==> src/rtl/lse_acc_ctrl_pkg.sv <==
// Shared constants, state type and identity helper for the log-sum-exp accumulation controller.
package lse_acc_ctrl_pkg;

    localparam int LUT_SIZE      = 16;
    localparam int LUT_PRECISION = 8;
    localparam int LUT_ADDR_W    = $clog2(LUT_SIZE);

    localparam logic [23:0] NEG_INF_24       = 24'h800000;
    localparam logic [5:0]  NEG_INF_6_LANE   = {1'b0, 5'd16};
    localparam logic [23:0] NEG_INF_6_PACKED = {4{NEG_INF_6_LANE}};

    typedef enum logic [1:0] {
        ST_IDLE,
        ST_ACC_ISSUE,
        ST_ACC_WB,
        ST_DONE
    } lse_acc_state_t;

    // Additive identity of the log domain for the selected lane format.
    function automatic logic [23:0] acc_identity(input logic [1:0] mode);
        return (mode == 2'd0) ? NEG_INF_24 : NEG_INF_6_PACKED;
    endfunction

endpackage

==> src/rtl/lse_acc_ctrl_lut.sv <==
// Register-file correction LUT: one write port, whole table visible as a static output.
module lse_lut_regs
    import lse_acc_ctrl_pkg::*;
(
    input  logic                                     i_clk,
    input  logic                                     i_rst,
    input  logic                                     i_we,
    input  logic [LUT_ADDR_W-1:0]                    i_addr,
    input  logic [LUT_PRECISION-1:0]                 i_wdata,
    output logic [LUT_SIZE-1:0][LUT_PRECISION-1:0]   o_table
);

    logic [LUT_PRECISION-1:0] lut_reg [LUT_SIZE];

    genvar gi;
    generate
        for (gi = 0; gi < LUT_SIZE; gi++) begin : g_entry
            always_ff @(posedge i_clk) begin
                if (i_rst) begin
                    lut_reg[gi] <= '0;
                end else if (i_we && (i_addr == LUT_ADDR_W'(gi))) begin
                    lut_reg[gi] <= i_wdata;
                end
            end
            assign o_table[gi] = lut_reg[gi];
        end
    endgenerate

endmodule

==> src/rtl/lse_acc_ctrl.sv <==
// Folds a stream of log-domain operands into one log-sum-exp result through an external lse_add.
// Define LSE_ACC_PIPE_EN to register the stream operand before lse_add (two cycles per element).
module lse_acc_ctrl
    import lse_acc_ctrl_pkg::*;
#(
    parameter int p_data_width = 24,
    parameter int p_len_width  = 16
)
(
    input  logic                                     i_clk,
    input  logic                                     i_rst,
    input  logic                                     i_start,
    input  logic [p_len_width-1:0]                   i_len,
    input  logic [1:0]                               i_pe_mode,
    input  logic                                     i_data_valid,
    output logic                                     o_data_ready,
    input  logic [p_data_width-1:0]                  i_data,
    output logic [p_data_width-1:0]                  o_lse_a,
    output logic [p_data_width-1:0]                  o_lse_b,
    output logic [1:0]                               o_lse_mode,
    input  logic [p_data_width-1:0]                  i_lse_sum,
    input  logic                                     i_lut_we,
    input  logic [LUT_ADDR_W-1:0]                    i_lut_addr,
    input  logic [LUT_PRECISION-1:0]                 i_lut_wdata,
    output logic [LUT_SIZE-1:0][LUT_PRECISION-1:0]   o_lut_table,
    output logic                                     o_result_valid,
    input  logic                                     i_result_ready,
    output logic [p_data_width-1:0]                  o_result,
    output logic                                     o_busy
);

    localparam logic [p_len_width-1:0] LEN_ONE = 1;

    lse_acc_state_t            state_reg;
    logic [p_data_width-1:0]   acc_reg;
    logic [p_data_width-1:0]   result_reg;
    logic [p_len_width-1:0]    count_reg;
    logic [p_len_width-1:0]    len_reg;
    logic [1:0]                mode_reg;
    logic                      ready_reg;
    logic                      busy_reg;
    logic                      result_valid_reg;
    logic [p_data_width-1:0]   ident_next;
    logic                      last_elem;
    logic                      lut_we;

    assign ident_next = p_data_width'(acc_identity(i_pe_mode));
    // len is at least 1 whenever this is consulted, so len-1 never wraps.
    assign last_elem  = (count_reg == (len_reg - LEN_ONE));
    assign lut_we     = i_lut_we && (state_reg == ST_IDLE);

    lse_lut_regs u_lut (
        .i_clk   (i_clk),
        .i_rst   (i_rst),
        .i_we    (lut_we),
        .i_addr  (i_lut_addr),
        .i_wdata (i_lut_wdata),
        .o_table (o_lut_table)
    );

`ifdef LSE_ACC_PIPE_EN
    logic [p_data_width-1:0] b_reg;
    assign o_lse_b = b_reg;
`else
    assign o_lse_b = i_data;
`endif

    always_ff @(posedge i_clk) begin
        if (i_rst) begin
            state_reg        <= ST_IDLE;
            acc_reg          <= p_data_width'(NEG_INF_24);
            result_reg       <= '0;
            count_reg        <= '0;
            len_reg          <= '0;
            mode_reg         <= 2'd0;
            ready_reg        <= 1'b0;
            busy_reg         <= 1'b0;
            result_valid_reg <= 1'b0;
`ifdef LSE_ACC_PIPE_EN
            b_reg            <= '0;
`endif
        end else begin
            case (state_reg)
                ST_IDLE: begin
                    if (i_start) begin
                        len_reg   <= i_len;
                        mode_reg  <= i_pe_mode;
                        acc_reg   <= ident_next;
                        count_reg <= '0;
                        busy_reg  <= 1'b1;
                        if (i_len == '0) begin
                            state_reg        <= ST_DONE;
                            result_reg       <= ident_next;
                            result_valid_reg <= 1'b1;
                        end else begin
                            state_reg <= ST_ACC_ISSUE;
                            ready_reg <= 1'b1;
                        end
                    end
                end
`ifdef LSE_ACC_PIPE_EN
                ST_ACC_ISSUE: begin
                    if (ready_reg && i_data_valid) begin
                        b_reg     <= i_data;
                        ready_reg <= 1'b0;
                        state_reg <= ST_ACC_WB;
                    end
                end
                ST_ACC_WB: begin
                    acc_reg   <= i_lse_sum;
                    count_reg <= count_reg + LEN_ONE;
                    if (last_elem) begin
                        state_reg        <= ST_DONE;
                        result_reg       <= i_lse_sum;
                        result_valid_reg <= 1'b1;
                    end else begin
                        state_reg <= ST_ACC_ISSUE;
                        ready_reg <= 1'b1;
                    end
                end
`else
                ST_ACC_ISSUE: begin
                    if (ready_reg && i_data_valid) begin
                        acc_reg   <= i_lse_sum;
                        count_reg <= count_reg + LEN_ONE;
                        if (last_elem) begin
                            state_reg        <= ST_DONE;
                            ready_reg        <= 1'b0;
                            result_reg       <= i_lse_sum;
                            result_valid_reg <= 1'b1;
                        end
                    end
                end
`endif
                ST_DONE: begin
                    if (i_result_ready) begin
                        state_reg        <= ST_IDLE;
                        result_valid_reg <= 1'b0;
                        busy_reg         <= 1'b0;
                    end
                end
                default: state_reg <= ST_IDLE;
            endcase
        end
    end

    assign o_data_ready   = ready_reg;
    assign o_lse_a        = acc_reg;
    assign o_lse_mode     = mode_reg;
    assign o_result_valid = result_valid_reg;
    assign o_result       = result_reg;
    assign o_busy         = busy_reg;

endmodule

==> config.mk <==
export PLATFORM = ihp-sg13g2
export DESIGN_NAME = lse_acc_ctrl
export DESIGN_NICKNAME = d
export VERILOG_FILES = /design/src/rtl/lse_acc_ctrl_pkg.sv /design/src/rtl/lse_acc_ctrl_lut.sv /design/src/rtl/lse_acc_ctrl.sv
export SDC_FILE = /design/constraint.sdc
export NUM_CORES = 1
export LEC_CHECK = 0
export BUFFER_PORTS_ARGS = -buffer_cell sg13g2_buf_2
export CAP_MARGIN = 20
export CORE_MARGIN = 25
export CORE_UTILIZATION = 35
export CTS_CLUSTER_DIAMETER = 30
export DETAILED_ROUTE_END_ITERATION = 12
export GPL_TIMING_DRIVEN = 0
export PLACE_DENSITY_LB_ADDON = 0.15
export RECOVER_POWER = 100
export SYNTH_ARGS = -nofsm -noshare
export SYNTH_HDL_FRONTEND = slang
export SYNTH_HIERARCHICAL = 1
export SYNTH_SLANG_ARGS = --single-unit
==> constraint.sdc <==
create_clock -name i_clk -period 1.88 [get_ports i_clk]
set_input_delay 0.282 -clock i_clk [delete_from_list [all_inputs] [get_ports i_clk]]
set_output_delay 0.282 -clock i_clk [all_outputs]
set_load 0.01 [all_outputs]
Yosys cells after proc, flatten, opt, wreduce, memory -nomap -nowiden
Memory sizes are Yosys's and may differ from the RTL's.
Index checks and enable logic that the tools add are counted.
{"block": "totals", "reg_bits": 87, "mem_bits_rw": 128, "inputBits": 84, "output_inout_bits": 205, "elab_cells": 181, "n_memories": 1}
{"name": "u_lut.lut_reg", "words": 16, "word_bits": 8, "read_ports": 16, "rd_clocked_by_memory_dff": 0, "wr": 16, "line_no": "lse_acc_ctrl_lut.sv:13", "text": "logic [LUT_PRECISION-1:0] lut_reg [LUT_SIZE];"}
{"block": "classes", "addsub": 2, "n_eq_ne": 24, "n_mux": 97, "bitwise": 16, "n_reduce_logical": 32}
{"op": "$mux 24", "n": 7}
{"op": "$mux 8", "n": 16}
{"op": "$pmux 24 s2", "n": 2}
{"op": "$mux 1", "n": 60}
{"op": "$eq 4x4->1 const B", "n": 8}
{"op": "$mux 16", "n": 2}
{"op": "$pmux 16 s2", "n": 1}
{"op": "$logic_and 1x1->1", "n": 18}
{"op": "$add 16x1->16 const B", "n": 1}
{"op": "$eq 16x16->1", "n": 1}
{"op": "$eq 4x3->1 const B", "n": 4}
{"op": "$logic_not 16->1", "n": 1}
{"op": "$or 1x1->1", "n": 16}
{"op": "$sub 16x1->16 const B", "n": 1}
{"op": "$mux 2", "n": 5}
{"op": "$ne 2x2->1 const B", "n": 5}
{"op": "$reduce_and 5->1", "n": 2}
{"op": "$eq 4x2->1 const B", "n": 2}
{"op": "$pmux 2 s3", "n": 1}
{"op": "$reduce_and 3->1", "n": 2}
{"op": "$reduce_and 6->1", "n": 1}
{"op": "$eq 4x1->1 const B", "n": 1}
{"op": "$logic_not 2->1", "n": 2}
{"op": "$logic_not 4->1", "n": 1}
{"op": "9 further kinds", "n": 11}

Logic depth before layout (Yosys ltp)
Gate-level depths: netlist of run 1.
{"block": "logic_depth", "word_depth": 7, "ltp_mapped": 11, "mapped_depth_nobuf": 7}

Cells and area by module
Netlist of run 1, hierarchy kept.
{"module": "lse_lut_regs", "n_inst": 1, "cells_per_inst": 462, "area_per_inst_um2": 10617.9, "seq_area_each_um2": 6270.6}
{"module": "lse_acc_ctrl", "n_inst": 1, "cells_per_inst": 574, "area_per_inst_um2": 9091.8, "seq_area_each_um2": 4262.0}

Worst setup path before layout of run 1
OpenSTA, ideal clock, no wires.
{"block": "synth_timing", "path_type": "reg2reg", "startpoint": "reg len_reg[0]", "endpoint": "reg result_reg[0] (netlist: o_result[0])", "setup_ns": 0.117, "arrival_ns": 1.535, "required_time_ns": 1.763, "slack_ns": 0.228, "stages_incl_launch_ff": 12, "path_buffers": 4, "period_less_slack_ns": 1.652, "cell_sequence": "dfrbpq_1 buf_8 nor4_2 nand4_1 buf_4 xnor2_1 nor4_2 and4_1 buf_8 and2_1 buf_8 a21o_1"}
{"block": "synth_via", "elab_chain_len": 4}
{"item": "start, declared", "line_no": "lse_acc_ctrl.sv:38", "text": "logic [p_len_width-1:0] len_reg;"}
{"item": "start signal, assigned", "line_no": "lse_acc_ctrl.sv:86", "text": "len_reg <= i_len;"}
{"item": "$sub 16x1->16", "line_no": "lse_acc_ctrl.sv:49", "text": "assign last_elem = (count_reg == (len_reg - LEN_ONE));"}
{"item": "$eq 16x16->1", "line_no": "lse_acc_ctrl.sv:49"}
{"item": "$ne 2x2->1 (no source line)"}
{"item": "$reduce_and 5->1 (no source line)"}
{"item": "end signal, assigned", "line_no": "lse_acc_ctrl.sv:93", "text": "result_reg <= ident_next;"}
{"item": "end signal, assigned", "line_no": "lse_acc_ctrl.sv:129", "text": "result_reg <= i_lse_sum;"}
{"item": "end, declared", "line_no": "lse_acc_ctrl.sv:36", "text": "logic [p_data_width-1:0] result_reg;"}
Every way passes these cells.
A chain may end at the register's enable or synchronous reset.

Worst setup path after layout of run 1
{"block": "layout_timing", "startpoint": "reg len_reg[6]", "endpoint": "reg result_reg[0] (netlist: o_result[0])"}
The elaborated chain is that of the path after synthesis.

==> results of run 1 <==
==> placed cells by master, fill, tap and decap left out, drive strengths merged, types with 9 or more instances in the layout <==
cell type	Yosys	routed
inv	13	49
nor2	46	46
mux2	139	139
and3	23	23
o21ai	12	12
tiehi	2	215
buf	132	574
nand2	93	93
nor3	10	10
a21oi	52	52
xor2	13	13
nand3	36	36
nor4	17	17
dfrbpq	215	215
nand4	9	9
xnor2	11	11
a221oi	22	22
nor2b	140	140
a21o	21	21
==> worst min-delay path by stage <==
stage                                   from                       end  cells past startpoint
CTS                             i_lse_sum[0]   o_lse_a[0]$_SDFFE_PP0P_                      3
detailed placement   o_lse_a[9]$_SDFFE_PP0P_   o_lse_a[9]$_SDFFE_PP0P_                      2
global route                    i_lse_sum[8]   o_lse_a[8]$_SDFFE_PP0P_                      3
floorplan           len_reg[15]$_SDFFE_PP0P_  len_reg[15]$_SDFFE_PP0P_                      2
global placement    o_lse_a[20]$_SDFFE_PP0P_  o_lse_a[20]$_SDFFE_PP0P_                      2
finish                             i_len[11]  len_reg[11]$_SDFFE_PP0P_                      3
==> critical path, cell delays in order (launching register included) <==
cell	delay, ns
dfrbpq_1	0.22
nor4_2	0.21
nand4_1	0.15
buf_4	0.13
xnor2_1	0.11
nor4_2	0.12
and4_1	0.19
buf_8	0.10
buf_16	0.07
buf_16	0.06
buf_4	0.10
a221oi_1	0.09
a21o_1	0.13
==> routing by layer <==
metal / track usage / up-vias / routed length, um
Metal5: 0 / - / 0
Metal4: 0.000990 / 0 / 528
Metal3: 0.147 / 96 / 25900
Metal2: 0.182 / 4006 / 25700
Metal1: - / 4798 / -
==> per-stage QoR <==
| step | power [mW] | area [um^2] | worst slack [ns] |
|---|---|---|---|
| 2_1_floorplan | 6.83 | 21300 | 0.228 |
| 3_3_place_gp | 7.09 | 23500 | -0.00710 |
| 3_5_place_dp | 7.14 | 24000 | -0.484 |
| 4_1_cts | 17.6 | 29100 | 0.000395 |
| 5_1_grt | 17.9 | 28700 | -0.0626 |
| 6_report | 17.5 | 28700 | 0.0784 |
==> cell type report <==
class | count | area [um^2]
plain buffers | 128 | 1160
clock inverters | 36 | 220
repair buffers | 339 | 2690
fillers | 3192 | 26800
inverters | 13 | 70.8
flip-flops and latches | 215 | 10500
tie cells | 215 | 1560
clock buffers | 107 | 4610
multi-input cells | 674 | 7800
==> power groups by stage <==
| stage | Sequential [mW] | Clock, mW | Combinational (mW) |
|---|---|---|---|
| 3_3_place_gp | 6.39 | 0 | 0.699 |
| 3_5_place_dp | 6.39 | 0 | 0.747 |
| 2_1_floorplan | 6.39 | 0 | 0.435 |
| 4_1_cts | 6.35 | 10.4 | 0.781 |
| 6_report | 6.35 | 10.4 | 0.772 |
| 5_1_grt | 6.36 | 10.7 | 0.863 |
==> cell families (layout without fill, tap and decap cells) <==
kind of cell / count (synthesis) / in the layout
multiplexers: 139 / 139
XOR/XNOR: 24 / 24
flip-flops: 215 / 215
AO/OA/AOI/OAI: 111 / 111
buffers and inverters: 145 / 623
other: 2 / 215
AND/OR/NAND/NOR: 400 / 400
==> what timing repair did <==
item	CTS	global route
resized for setup	30	14
setup buffers	15	14
pin swaps	13	13
endpoints found under the setup margin	57	47
==> impl_metrics.py, run 1 <==
metrics = {
    "status": {
        "status": "finished, violations left",
        "violations": "max-fanout violations",
    },
    "clock_tree": {
        "clkSinkCount": 215,
        "clk_latency_ns": 0.39,
        "path_clk_slew_ns": 0.02,
        "clockBufferDepth": 3,
        "numCtsBuffers": 92,
        "cts_tree": "built",
        "cts_hold_buf": 0,
        "htree_levels": 4,
        "cts_root_buf": "buf_8",
    },
    "synth": {
        "ys_types": 34,
        "synthTopCellsByCount": "215 x dfrbpq_1, 139 x mux2_1, 139 x nor2b_1",
        "ys_seq_elements": 215,
        "seq_area_frac_synth": 0.534,
        "synthesis.instances": 1036,
        "synth_compound_area_frac": 0.0614,
        "synth_top_flop_cell": "dfrbpq_1",
        "yosysTopAreaCell": "dfrbpq_1",
        "synth.most_common_cell": "dfrbpq_1",
        "ys_warn_count": 4,
        "synth_comb_area_leader": "simple AND/OR/NAND/NOR gates",
        "synth-simple-area-share": 0.186,
        "synth-xor-area-share": 0.0177,
        "synthMuxAreaShare": 0.128,
        "synth_area_mm2": 0.0197,
        "synth_area_leaders": "dfrbpq_1 53%, mux2_1 13%, nor2b_1 6.4%",
        "syn_avg_cell_area_um2": 19.0,
        "synth_top_cell_area_share": 0.534,
    },
    "timing": {
        "fmax_ghz": 0.555,
        "fanout_violations": 1,
        "rsz0062_at_grt": "true",
        "slew_viol_final": 0,
        "max_slew_margin": 0.860,
        "hold_viol": 0,
        "fin_skew_ns": 0.00965,
        "worst_slew_pin_slew_ns": 0.352,
        "min_period_ns": 1.80,
        "fin_setup_tns_ns": 0,
        "finalSetupViolCount": 0,
        "min_period_over_period": 0.958,
        "timing.hold.ws_ns": 0.0737,
    },
    "worst_setup_path": {
        "crit_type": "reg -> reg",
        "r2r-start": "len_reg[6]$_SDFFE_PP0P_",
        "setup.worst_path.end_class": "flop",
        "start_kind": "flop",
        "worst-path-max-fanout": 7,
        "rr_worst_depth": 12,
        "critPathRequiredTime_ns": 2.15,
        "critPathCapture": "o_result[0]$_SDFFE_PP0P_",
        "r2r_slack_ns": 0.08,
        "r2r-end": "o_result[0]$_SDFFE_PP0P_",
        "cp_data_arrival_time_ns": 2.08,
        "startpoint": "len_reg[6]$_SDFFE_PP0P_",
    },
    "grt": {
        "grt_usage": 0.0816,
        "overflow": 0,
        "grt_max_degree": 17,
        "antenna_found_initial": 0,
        "grt_pass1_wl_um": 74500,
        "grt_pass1_vias": 9505,
    },
    "finish": {
        "instances_no_fill": 1727,
        "final_util": 0.517,
        "antenna_cells": 0,
        "drive_gt1_frac": 0.133,
        "fin_nets": 1762,
        "largest_reg_flops": 128,
        "area_delta_synth_final_pct": 45.4,
    },
    "route": {
        "ant_nets": 0,
        "drtIter0Drc": 364,
        "num_vias": 8900,
        "post_drt_via_cell_ratio": 5.15,
        "wire_per_inst_um": 30.2,
        "drt_wl_total_um": 52200,
        "drt-pass1-iter-count": 4,
        "drc_errors": 0,
    },
    "floorplan": {
        "die-area_mm2": 0.0825,
        "start_util": 0.355,
        "die_x_um": 287,
        "fp-row-count": 62,
        "ios": 289,
        "die_h_um": 287,
        "core_mm2": 0.0555,
        "tap_cells": 0,
    },
    "power_and_ir_drop": {
        "pwr-share-seq": 0.363,
        "vdd_drop_max_mv": 8.72,
        "p_switching_mw": 3.00,
        "total_leakage_power_nw": 1880,
        "p_per_area_mw_per_mm2": 610,
        "p_comb_frac": 0.044,
        "switching_share": 0.172,
        "p_int_mw": 14.5,
        "p_clk_frac": 0.592,
    },
    "placed_design": {
        "place_congestion": 0.569,
        "placedCellCount": 1560,
        "hpwl_um": 41200,
        "port_buffers": 251,
    },
    "hold_path": {
        "min_path_type": "in -> reg",
    },
    "flow_run": {
        "cap_violations": 0,
    },
}
No activity file was read; power rests on OpenSTA's default activity.
==> inputs of run 2 (changes only) <==
Settings changed: CORE_MARGIN 25 to 17, SLEW_MARGIN from default to 30.
==> run 2 against run 1 <==
The run ends with max-fanout violations, negative setup slack unresolved. Die area is 11% lower. Clock power about the same. Critical path depth grew 2. Critical endpoint unchanged. Largest cell class unchanged.
==> impl_metrics.py, run 2 (synthesis results as in run 1) <==
metrics = {
    "status": {
        "status": "finished, violations left",
        "violations": "max-fanout violations, negative setup slack",
    },
    "timing": {
        "finalSetupViolCount": 4,
        "fanout_violations": 1,
        "fin_skew_ns": 0.0175,
        "min_period_ns": 1.92,
        "slew_viol_final": 0,
        "fmax_ghz": 0.521,
        "hold_viol": 0,
        "rsz0062_at_grt": "true",
        "timing.hold.ws_ns": 0.0797,
        "setup_ws_ns": -0.0395,
        "min_period_over_period": 1.02,
        "max_slew_margin": 0.875,
        "worst_slew_pin_slew_ns": 0.313,
    },
    "worst_setup_path": {
        "path_buf_inv": 7,
        "crit_type": "reg -> reg",
        "cp_data_arrival_time_ns": 2.19,
        "critPathSlowestCell": "a221oi_1",
        "slowest_delay_ns": 0.20,
        "start_kind": "flop",
        "worst-path-max-fanout": 7,
        "crit_chain": "buf_8, nor4_2, buf_2, buf_1, nand3_1, buf_2, mux2_1, nor3_2, nor3_2, buf_8, buf_16, buf_1, a221oi_1, a21o_1",
        "crit_family": "buffers and inverters",
        "setup.worst_path.end_class": "flop",
        "critPathRequiredTime_ns": 2.15,
    },
    "route": {
        "ant_nets": 0,
        "num_vias": 8878,
        "wire_per_inst_um": 29.2,
        "drt_wl_total_um": 50200,
        "drc_errors": 0,
        "post_drt_via_cell_ratio": 5.16,
        "drtIter0Drc": 435,
        "drt-pass1-iter-count": 5,
    },
    "clock_tree": {
        "cts_tree": "built",
        "htree_levels": 4,
        "cts_root_buf": "buf_8",
        "clk_latency_ns": 0.40,
        "numCtsBuffers": 92,
        "path_clk_slew_ns": 0.02,
        "clkSinkCount": 215,
        "clockBufferDepth": 3,
    },
    "flow_run": {
        "cap_violations": 0,
    },
    "grt": {
        "grt_max_degree": 17,
        "grt_pass1_wl_um": 73700,
        "grt_usage": 0.0885,
        "grt_pass1_vias": 9747,
        "antenna_found_initial": 0,
        "overflow": 0,
    },
    "floorplan": {
        "core_mm2": 0.0555,
        "ios": 289,
        "start_util": 0.355,
        "fp-row-count": 62,
        "die_h_um": 271,
        "tap_cells": 0,
        "die-area_mm2": 0.0736,
        "die_x_um": 271,
    },
    "finish": {
        "drive_gt1_frac": 0.132,
        "fin_nets": 1754,
        "final_cell_mix": "366 x buf_1, 215 x tiehi, 214 x dfrbpq_1, 140 x nor2b_1, 139 x mux2_1",
        "area_delta_synth_final_pct": 45.6,
        "multi_input_area_mm2": 0.00779,
        "seqCellArea_mm2": 0.0105,
        "antenna_cells": 0,
        "instances_no_fill": 1721,
        "fillers": 3160,
        "layout_commonest_cell": "buf_1",
        "largest_reg_flops": 128,
    },
    "power_and_ir_drop": {
        "p_total_mw": 17.4,
        "vdd_drop_max_mv": 11.3,
        "p_switching_mw": 3.02,
        "p_int_mw": 14.4,
        "pwr-share-seq": 0.365,
        "p_per_area_mw_per_mm2": 606,
        "p_comb_frac": 0.046,
        "switching_share": 0.174,
        "p_clk_frac": 0.588,
        "total_leakage_power_nw": 1880,
    },
    "placed_design": {
        "placedCellCount": 1560,
        "place_congestion": 0.571,
        "port_buffers": 251,
        "hpwl_um": 39000,
    },
    "hold_path": {
        "min_path_type": "in -> reg",
    },
}
-- run 2: timing repair --
action,CTS,global route
gates resized for setup,18,36
setup endpoints to repair,46,40
setup buffers,5,13
pin swaps,4,23
hold buffers,0,0
-- run 2: metrics by stage --
step | TNS (ns) | utilization | worst slack [ns] | area (um^2)
after CTS | 0 | 0.520 | 0.00204 | 28900
after floorplan | 0 | - | 0.228 | 21300
after global placement | 0 | 0.424 | 0.000722 | 23500
final | -0.0499 | 0.518 | -0.0395 | 28700
after global routing | -3.98 | 0.518 | -0.125 | 28700
after detailed placement | -10.03 | 0.432 | -0.426 | 24000
-- run 2: final timing paths --
| kind | from | endpoint | slack (ns) | cells past startpoint |
|---|---|---|---|---|
| hold reg to reg | o_lse_a[1]$_SDFFE_PP0P_ | o_lse_a[1]$_SDFFE_PP0P_ | 0.29 | 2 |
| setup reg to reg | len_reg[0]$_SDFFE_PP0P_ | o_result[0]$_SDFFE_PP0P_ | -0.04 | 14 |
| setup / recovery | len_reg[0]$_SDFFE_PP0P_ | o_result[0]$_SDFFE_PP0P_ | -0.04 | 14 |
| hold / removal | i_len[7] | len_reg[7]$_SDFFE_PP0P_ | 0.08 | 3 |
-- run 2: layer usage --
metal	up-vias	wire, um	GRT usage
Metal1	4779	-	-
Metal4	2	710	0
Metal5	-	10	0
Metal2	3977	25000	0.200
Metal3	120	24500	0.157
-- run 2: worst min-delay path: stages --
cell and delay [ns]:
buf_2 0.06, nand2_1 0.03, a21oi_1 0.05
-- run 2: layout make-up --
class | instances | share of cell area
Clock buffer | 103 | 0.157
Tie cell | 215 | 0.0544
Buffer | 130 | 0.0429
Multi-Input combinational cell | 674 | 0.271
Sequential cell | 215 | 0.367
Inverter | 13 | 0.00247
Clock inverter | 42 | 0.00898
Timing Repair Buffer | 329 | 0.0956
-- run 2: power groups by stage --
stage / clock network, mW / registers (mW) / logic (mW)
finish: 10.2 / 6.35 / 0.803
global route: 10.6 / 6.36 / 0.890
CTS: 10.3 / 6.35 / 0.765
detailed placement: 0 / 6.39 / 0.743
global placement: 0 / 6.39 / 0.695
floorplan: 0 / 6.39 / 0.435
==> inputs of run 3 (changes only) <==
Settings changed: BUFFER_PORTS_ARGS -buffer_cell sg13g2_buf_2 to default, DONT_BUFFER_PORTS from default to 1.
==> run 3 against run 2 <==
The run ends with max-fanout violations unresolved. Register-to-register slack gained 0.09 ns. Clock power about the same. Wire length is 1.8% lower. Critical path depth did not move. Final area decreased by 5.4%. Non-clock buffer count fell by 219.
==> impl_metrics.py, run 3 (synthesis results as in run 1) <==
metrics = {
    "finish": {
        "antenna_cells": 0,
        "area_delta_synth_final_pct": 37.7,
        "drive_gt1_frac": 0.116,
        "final_cell_mix": "215 x dfrbpq_1, 215 x tiehi, 159 x buf_1, 139 x nor2b_1, 139 x mux2_1",
        "fin_nets": 1530,
        "largest_reg_flops": 128,
    },
    "clock_tree": {
        "numCtsBuffers": 87,
        "clockBufferDepth": 3,
        "clk_latency_ns": 0.41,
        "cts_root_buf": "buf_8",
        "cts_tree": "built",
        "path_clk_slew_ns": 0.02,
        "htree_levels": 4,
        "clkSinkCount": 215,
    },
    "floorplan": {
        "die-area_mm2": 0.0736,
        "start_util": 0.355,
        "ios": 289,
        "die_h_um": 271,
        "die_x_um": 271,
        "fp-row-count": 62,
        "tap_cells": 0,
        "core_mm2": 0.0555,
    },
    "worst_setup_path": {
        "setup.worst_path.end_class": "flop",
        "cp_data_arrival_time_ns": 2.11,
        "critPathRequiredTime_ns": 2.16,
        "r2r-end": "o_result[15]$_SDFFE_PP0P_",
        "r2r-start": "len_reg[0]$_SDFFE_PP0P_",
        "r2r_slack_ns": 0.05,
        "rr_worst_depth": 14,
        "worst-path-max-fanout": 8,
        "crit_type": "reg -> reg",
        "start_kind": "flop",
    },
    "route": {
        "drt_wl_total_um": 49300,
        "drc_errors": 0,
        "drtIter0Drc": 381,
        "drt-pass1-iter-count": 4,
        "post_drt_via_cell_ratio": 5.56,
        "num_vias": 8302,
        "wire_per_inst_um": 33.0,
        "ant_nets": 0,
        "wl_metal4_um": 577,
        "top_layer": "Metal5",
        "wl_metal2_um": 24300,
        "dr_wl_metal3_um": 24400,
    },
    "status": {
        "violations": "max-fanout violations",
        "status": "finished, violations left",
    },
    "flow_run": {
        "cap_violations": 0,
    },
    "power_and_ir_drop": {
        "vdd_drop_max_mv": 6.60,
        "p_per_area_mw_per_mm2": 631,
        "total_leakage_power_nw": 1980,
    },
    "timing": {
        "worst_slew_pin_slew_ns": 0.346,
        "setup_ws_ns": 0.0480,
        "hold_viol": 0,
        "max_slew_margin": 0.862,
        "fin_skew_ns": 0.0293,
        "fanout_violations": 1,
        "min_period_ns": 1.83,
        "timing.hold.ws_ns": 0.0230,
        "min_period_over_period": 0.974,
        "fmax_ghz": 0.546,
        "finalSetupViolCount": 0,
        "rsz0062_at_grt": "true",
        "slew_viol_final": 0,
    },
    "hold_path": {
        "hold_end": "len_reg[3]$_SDFFE_PP0P_",
        "min_from": "i_len[3]",
        "hold_depth": 2,
        "min_path_type": "in -> reg",
    },
    "grt": {
        "grt_pass1_wl_um": 71900,
        "grt_max_degree": 17,
        "grt_usage": 0.0876,
        "antenna_found_initial": 0,
        "overflow": 0,
        "grt_pass1_vias": 8942,
    },
    "placed_design": {
        "port_buffers": 0,
        "hpwl_um": 38000,
        "post-place-ws_ns": -0.443,
        "place_congestion": 0.571,
    },
}
run 3: worst max-delay path by stage:
stage | startpoint | end | cells past startpoint | slack, ns
floorplan | len_reg[0]$_SDFFE_PP0P_ | o_result[0]$_SDFFE_PP0P_ | 11 | 0.23
global placement | len_reg[0]$_SDFFE_PP0P_ | o_data_ready$_SDFFE_PP0P_ | 11 | 0.002
detailed placement | len_reg[0]$_SDFFE_PP0P_ | o_result[15]$_SDFFE_PP0P_ | 13 | -0.44
CTS | len_reg[1]$_SDFFE_PP0P_ | o_result[15]$_SDFFE_PP0P_ | 15 | 0.004
global route | len_reg[0]$_SDFFE_PP0P_ | o_result[20]$_SDFFE_PP0P_ | 14 | -0.08
finish | len_reg[0]$_SDFFE_PP0P_ | o_result[15]$_SDFFE_PP0P_ | 14 | 0.05
run 3: timing repair:
action                                  4_1_cts  5_1_grt
setup buffers                                 9        7
hold buffers                                 33        0
endpoints found under the setup margin       50       41
resized for setup                            29       23
gates cloned                                  0        0
endpoints found under the hold margin        33        0
pin swaps                                     7       22
run 3: metal layers:
metal   vias up  track usage
Metal5        -            0
Metal4       11            0
Metal3      129        0.156
Metal2     3824        0.198
Metal1     4338            -
run 3: area by class of cell:
type	count	area, um^2
plain buffers	131	1230
clock buffers	99	4430
clock inverters	37	218
fillers	3124	28300
inverters	13	70.8
multi-input cells	674	7790
flip-flops and latches	215	10500
tie cells	215	1560
repair buffers	109	1320
run 3: report_power, final:
| part | switching (mW) | internal (mW) |
|---|---|---|
| clock network | 2.44 | 7.56 |
| registers | 0.0629 | 6.31 |
| logic | 0.432 | 0.307 |
run 3: through the flow:
step / util / std cells / power, mW / setup TNS [ns] / cell area [um^2]
2_1_floorplan: - / 1249 / 6.83 / 0 / 21300
3_3_place_gp: 0.383 / 1249 / 6.99 / 0 / 21300
3_5_place_dp: 0.391 / 1309 / 7.04 / -10.28 / 21700
4_1_cts: 0.488 / 1486 / 17.1 / 0 / 27100
5_1_grt: 0.489 / 1493 / 17.5 / -2.33 / 27100
6_report: 0.489 / 1493 / 17.1 / 0 / 27100
run 3: critical path: stages (launching register included):
cell and delay, ns:
dfrbpq_1 0.17, buf_8 0.08, nor4_2 0.16, buf_2 0.12, buf_2 0.07, and4_1 0.15
a221oi_1 0.09, nor4_2 0.22, nor3_2 0.11, buf_8 0.10, buf_16 0.07, buf_16 0.07
buf_16 0.07, a221oi_1 0.14, a21o_1 0.10
